`config.mk`:
```
export PLATFORM = ihp-sg13g2
export DESIGN_NAME = imem_arbiter
export DESIGN_NICKNAME = d
export VERILOG_FILES = /design/src/rtl/imem_arbiter.sv
export SDC_FILE = /design/constraint.sdc
export NUM_CORES = 1
export LEC_CHECK = 0
export BUFFER_PORTS_ARGS = -buffer_cell sg13g2_buf_2
export CELL_PAD_IN_SITES_DETAIL_PLACEMENT = 2
export CELL_PAD_IN_SITES_GLOBAL_PLACEMENT = 2
export CORE_ASPECT_RATIO = 1.4
export CORE_MARGIN = 35
export CORE_UTILIZATION = 29
export DETAILED_ROUTE_END_ITERATION = 8
export GPL_TIMING_DRIVEN = 0
export HOLD_SLACK_MARGIN = 0.12
export PLACE_DENSITY_LB_ADDON = 0.2
export SLEW_MARGIN = 10
export SYNTH_ARGS = -nofsm -noshare
export SYNTH_HDL_FRONTEND = slang
export SYNTH_SLANG_ARGS = --single-unit
```
`constraint.sdc`:
```
create_clock -name CLK -period 1.3 [get_ports CLK]
set_clock_uncertainty 0.2 [all_clocks]
set_input_delay 0.195 -clock CLK [delete_from_list [all_inputs] [get_ports CLK]]
set_output_delay 0.195 -clock CLK [all_outputs]
set_load 0.03 [all_outputs]
```
`src/rtl/imem_arbiter.sv`:
```
// -----------------------------------------------------------------------------
// imem_arbiter
//
// Purpose:
//   Shares one single-port instruction BRAM (1-cycle registered read) between
//   the instruction-fetch port (IF_*) and the debug port (DBG_*). At most one
//   read is outstanding. A response is passed straight through from the BRAM
//   in the cycle after the grant. If the owner is not ready to take it, the
//   word is parked in a hold register until the owner accepts it.
//
// Configuration macro:
//   IMEM_ARB_RR_EN  defined   -> round-robin on contention (port not granted
//                                last wins; pointer moves on every grant)
//                   undefined -> fixed priority, IF over DBG
//
// Ports:
//   CLK, RST_N                       clock, async active-low reset
//   IF_REQ_VALID/IF_REQ_READY        fetch request handshake
//   IF_ADDR                          fetch byte address
//   IF_RSP_VALID/IF_RSP_READY        fetch response handshake
//   IF_RDATA                         fetch response data
//   DBG_*                            same set for the debug port
//   MEM_EN, MEM_ADDR, MEM_RDATA      BRAM read port
// -----------------------------------------------------------------------------
module imem_arbiter #(
    parameter int ADDR_WIDTH = 10
) (
    input  logic                  CLK,
    input  logic                  RST_N,

    input  logic                  IF_REQ_VALID,
    output logic                  IF_REQ_READY,
    input  logic [ADDR_WIDTH-1:0] IF_ADDR,
    output logic                  IF_RSP_VALID,
    input  logic                  IF_RSP_READY,
    output logic [31:0]           IF_RDATA,

    input  logic                  DBG_REQ_VALID,
    output logic                  DBG_REQ_READY,
    input  logic [ADDR_WIDTH-1:0] DBG_ADDR,
    output logic                  DBG_RSP_VALID,
    input  logic                  DBG_RSP_READY,
    output logic [31:0]           DBG_RDATA,

    output logic                  MEM_EN,
    output logic [ADDR_WIDTH-1:0] MEM_ADDR,
    input  logic [31:0]           MEM_RDATA
);

    localparam logic [1:0] StIdle = 2'd0;
    localparam logic [1:0] StBusy = 2'd1;
    localparam logic [1:0] StHold = 2'd2;

    localparam logic OwnIf  = 1'b0;
    localparam logic OwnDbg = 1'b1;

    logic [1:0]  state_q, state_d;
    logic        owner_q, owner_d;
    logic [31:0] hold_q,  hold_d;
`ifdef IMEM_ARB_RR_EN
    logic        lastDbg_q, lastDbg_d;
`endif

    logic        rspActive;
    logic        ownerRspReady;
    logic        complete;
    logic        grantOpp;
    logic        pickDbg;
    logic        grantIf;
    logic        grantDbg;
    logic [31:0] rspData;

    // Grant decision. A new read may start in IDLE or in the same cycle the
    // current response is accepted, which gives one read per cycle when the
    // owner keeps RSP_READY high. Grants are masked while RST_N is low so the
    // BRAM sees no enable during reset.
    always_comb begin
        rspActive     = (state_q == StBusy) || (state_q == StHold);
        ownerRspReady = (owner_q == OwnDbg) ? DBG_RSP_READY : IF_RSP_READY;
        complete      = rspActive && ownerRspReady;
        grantOpp      = RST_N && ((state_q == StIdle) || complete);
`ifdef IMEM_ARB_RR_EN
        // On contention, DBG wins only if IF was granted last.
        pickDbg       = DBG_REQ_VALID && (!IF_REQ_VALID || !lastDbg_q);
`else
        pickDbg       = DBG_REQ_VALID && !IF_REQ_VALID;
`endif
        grantIf       = grantOpp && IF_REQ_VALID && !pickDbg;
        grantDbg      = grantOpp && pickDbg;
        // BUSY passes the BRAM word through; HOLD replays the parked word.
        rspData       = (state_q == StHold) ? hold_q : MEM_RDATA;
    end

    // Next-state logic.
    always_comb begin
        state_d = state_q;
        owner_d = owner_q;
        hold_d  = hold_q;
`ifdef IMEM_ARB_RR_EN
        lastDbg_d = lastDbg_q;
`endif
        if (grantIf || grantDbg) begin
            state_d = StBusy;
            owner_d = grantDbg ? OwnDbg : OwnIf;
`ifdef IMEM_ARB_RR_EN
            lastDbg_d = grantDbg;
`endif
        end else if ((state_q == StBusy) && !ownerRspReady) begin
            // The BRAM word is only valid this cycle, so park it.
            state_d = StHold;
            hold_d  = MEM_RDATA;
        end else if (complete) begin
            state_d = StIdle;
        end
    end

    always_ff @(posedge CLK or negedge RST_N) begin
        if (!RST_N) begin
            state_q <= StIdle;
            owner_q <= OwnIf;
            hold_q  <= '0;
`ifdef IMEM_ARB_RR_EN
            lastDbg_q <= 1'b1;
`endif
        end else begin
            state_q <= state_d;
            owner_q <= owner_d;
            hold_q  <= hold_d;
`ifdef IMEM_ARB_RR_EN
            lastDbg_q <= lastDbg_d;
`endif
        end
    end

    // Outputs. Non-owner and idle ports see zeros on valid and data.
    always_comb begin
        MEM_EN        = grantIf || grantDbg;
        MEM_ADDR      = grantDbg ? DBG_ADDR : (grantIf ? IF_ADDR : '0);
        IF_REQ_READY  = grantIf;
        DBG_REQ_READY = grantDbg;
        IF_RSP_VALID  = rspActive && (owner_q == OwnIf);
        DBG_RSP_VALID = rspActive && (owner_q == OwnDbg);
        IF_RDATA      = IF_RSP_VALID  ? rspData : 32'h0;
        DBG_RDATA     = DBG_RSP_VALID ? rspData : 32'h0;
    end

endmodule

```
==> impl_metrics.yaml <==
critical_path:
  arrival_ns: 1.23
  worst_r2r_path_depth: 8
  cp.depth: 7
  crit_buf_inv: 4
  crit_fanout: 8
  cp_top_family: "buffers and inverters"
  r2r_setup_slack_ns: -0.11
  rr_endpoint: "hold_q[4]$_DFFE_PN0P_"
  critPathLaunchType: "register"
  path_class: "reg -> out"
  r2r_start: "owner_q$_DFFE_PN0P_"
  cp-startpoint: "state_q[0]$_DFFE_PN0P_"
  cp.required_ns: 0.90
  cpPeakStageDelay_ns: 0.22
  cp-end-kind: "output port"
  worst_path_max_delay_cell: "a21o_2"
  path_cells: "buf_1, nand2_2, a21o_2, buf_8, buf_16, nor2b_1, buf_4"
power_and_ir_drop:
  p_leak_nw: 436.5
  power.density_mw_per_mm2: 275.2
  peakVddDrop_uv: 4217
clocking:
  clock-root-buffer: "buf_4"
  clkTransAtPathRegs_ns: 0.04
  tritoncts: "done"
  worstSkewPairLatency_ns: 0.23
  htree_levels: 3
  cts_hold_buffers: 35
  clock-sinks: 35
  cts_buffer_depth: 2
  cts_buffers: 9
die:
  die_x_um: 170.7
  die_h_um: 211.0
  start_util_pct: 30.16
  tap_cells: 0
  fp.dieArea_mm2: 0.03601
  fp-row-count: 36
  ios: 137
  core_mm2: 0.01365
run:
  cap_viol_max_count: 0
synthesis:
  ys_ff_latch: 35
  yosysWarnings: 1
  synth_xor_area_share_pct: 0
  synthDistinctLibCells: 24
  ys_seq_area_share_pct: 41.65
  synth.avg_cell_area_um2: 18.30
  syn-num-nets: 283
  synth-simple-area-share_pct: 19.75
  synth_compound_area_share_pct: 4.530
  syn_area_mm2: 0.004117
  muxShareOfSynthArea_pct: 28.78
  synthCells: 225
  synth_comb_area_leader: "multiplexers"
place:
  portBuffers: 136
  dpl_worst_slack_ns: -0.4435
  dp_hpwl_um: 13140
  place_area_mm2: 0.005503
  gp_congestion: 0.5710
finish:
  layout.nets: 522
  antennaDiodeCount: 0
  design_area_mm2: 0.008562
  multi_input_area_mm2: 0.002295
  syn2layout_area_growth_pct: 108.0
  final_cell_mix: "buf_8 (92), buf_2 (70), mux2_1 (62)"
  drive_gt1_share_pct: 54.18
  n_fill_cell: 729
  seq_area_mm2: 0.001720
  final_common_cell: "buf_8"
outcome:
  status: "finished, violations left"
  violations: "setup timing"
drt:
  wl_metal2_um: 11240
  routed_wl_um: 19330
  route.metal4.wl_um: 221
  drtIter0Drc: 93
  via_count: 2552
  drtAntennaViolNets: 0
  dr.max_layer_used: "Metal4"
  viasPerCell: 5.465
  drc_errors: 0
  drtPass1Iterations: 4
  wl_per_cell_um: 41.39
  dr_wl_metal3_um: 7873
timing:
  rsz0062_at_grt: "yes"
  layout_min_cycle_time_ns: 1.627
  drv_fanout: 0
  slew_viol_final: 0
  fin_crit_sh_pct: 125.1
  finalSetupViolCount: 110
  layout_setup_ws_ns: -0.3269
  hold_viol: 0
  fmax_mhz: 614.7
  slew_headroom_pct: 89.53
  worst_pin_slew_ns: 0.2626
  hold_ws_ns: 0.1186
grt:
  grt_max_degree: 9
  grt_pass1_vias: 2765
  antenna_found_initial: 0
  gr-total-overflow: 0
  grt_pass1_wl_um: 24830
  grt_usage_pct: 6.530
min_path:
  hp-start: "IF_REQ_VALID"
  whs_endpoint: "state_q[0]$_DFFE_PN0P_"
  hp-class: "in -> reg"
  whs_path_depth: 3
cells by family after synthesis:
| family | count (synthesis) |
|---|---|
| multiplexers | 65 |
| AND/OR/NAND/NOR | 87 |
| flip-flops | 35 |
| AO/OA/AOI/OAI | 17 |
| buffers and inverters | 21 |
power by group:
| group | internal, mW | switching (mW) | total [mW] |
|---|---|---|---|
| clock network | 0.266 | 0.301 | 0.567 |
| registers | 1.49 | 0.0180 | 1.50 |
| logic | 0.190 | 0.0946 | 0.285 |
worst reg2reg max path, stage delays in order (launching register included):
cell	delay [ns]
dfrbpq_2	0.19
mux2_2	0.19
buf_2	0.09
buf_8	0.07
nor2_2	0.12
buf_8	0.12
buf_2	0.08
buf_8	0.07
mux2_2	0.17
cell type report:
type	count	area share, %
timing repair buffer	231	46.92
multi-input combinational	169	26.81
sequential	35	20.09
buffer	13	3.857
clock buffer	9	1.526
inverter	5	0.4874
clock inverter	5	0.3179
state kept, by name, summed over array words and instances, names as in the netlist:
register  cells
state_q       2
hold_q       32
owner_q       1
worst max path at each step:
stage	end
6_report	DBG_RDATA[7]
5_1_grt	DBG_RDATA[14]
4_1_cts	IF_RDATA[29]
3_5_place_dp	MEM_ADDR[6]
3_3_place_gp	MEM_ADDR[8]
2_1_floorplan	DBG_RDATA[28]
synthesized netlist by cell type:
cell type  number  area share, %
mux2_1         62             27
nor2b_2         1           0.31
nand4_1         1           0.26
o21ai_1         2           0.44
nor2b_1        33            7.3
a21o_1          2           0.62
buf_2           9            2.0
dfrbpq_1       35             42
inv_1           4           0.53
nor2_1          2           0.35
buf_4           1           0.35
a21oi_2         1           0.35
inv_2           1           0.18
mux2_2          3            1.5
buf_8           3            1.7
a22oi_1        11            2.9
a21oi_1         1           0.22
and2_1         35            7.7
nand3_1         1           0.22
nor2_2         10            2.6
or2_2           1           0.26
buf_1           3           0.53
nand2_2         2           0.53
nand2_1         1           0.18
stage by stage:
stage	setup TNS (ns)	util, %	power (mW)	cells
after floorplan	0	-	1.608	225
after global placement	-11.70	39.19	1.696	361
after detailed placement	-26.50	40.31	1.710	382
after CTS	-20.54	57.02	2.316	456
after global routing	-30.33	62.72	2.428	467
final	-22.36	62.72	2.356	467
metal layers:
layer   vias up  GRT usage [%]
Metal5        -              0
Metal1     1280              -
Metal3       23          9.795
Metal4        0              0
Metal2     1249          17.02
timing repair:
action                                  CTS  global route
resized for setup                       196            92
endpoints found under the setup margin  103            98
pin swaps                                28            18
setup buffers                            28            15
hold endpoints to repair                 36             1
Note: power is estimated with default switching activity, not from simulation.
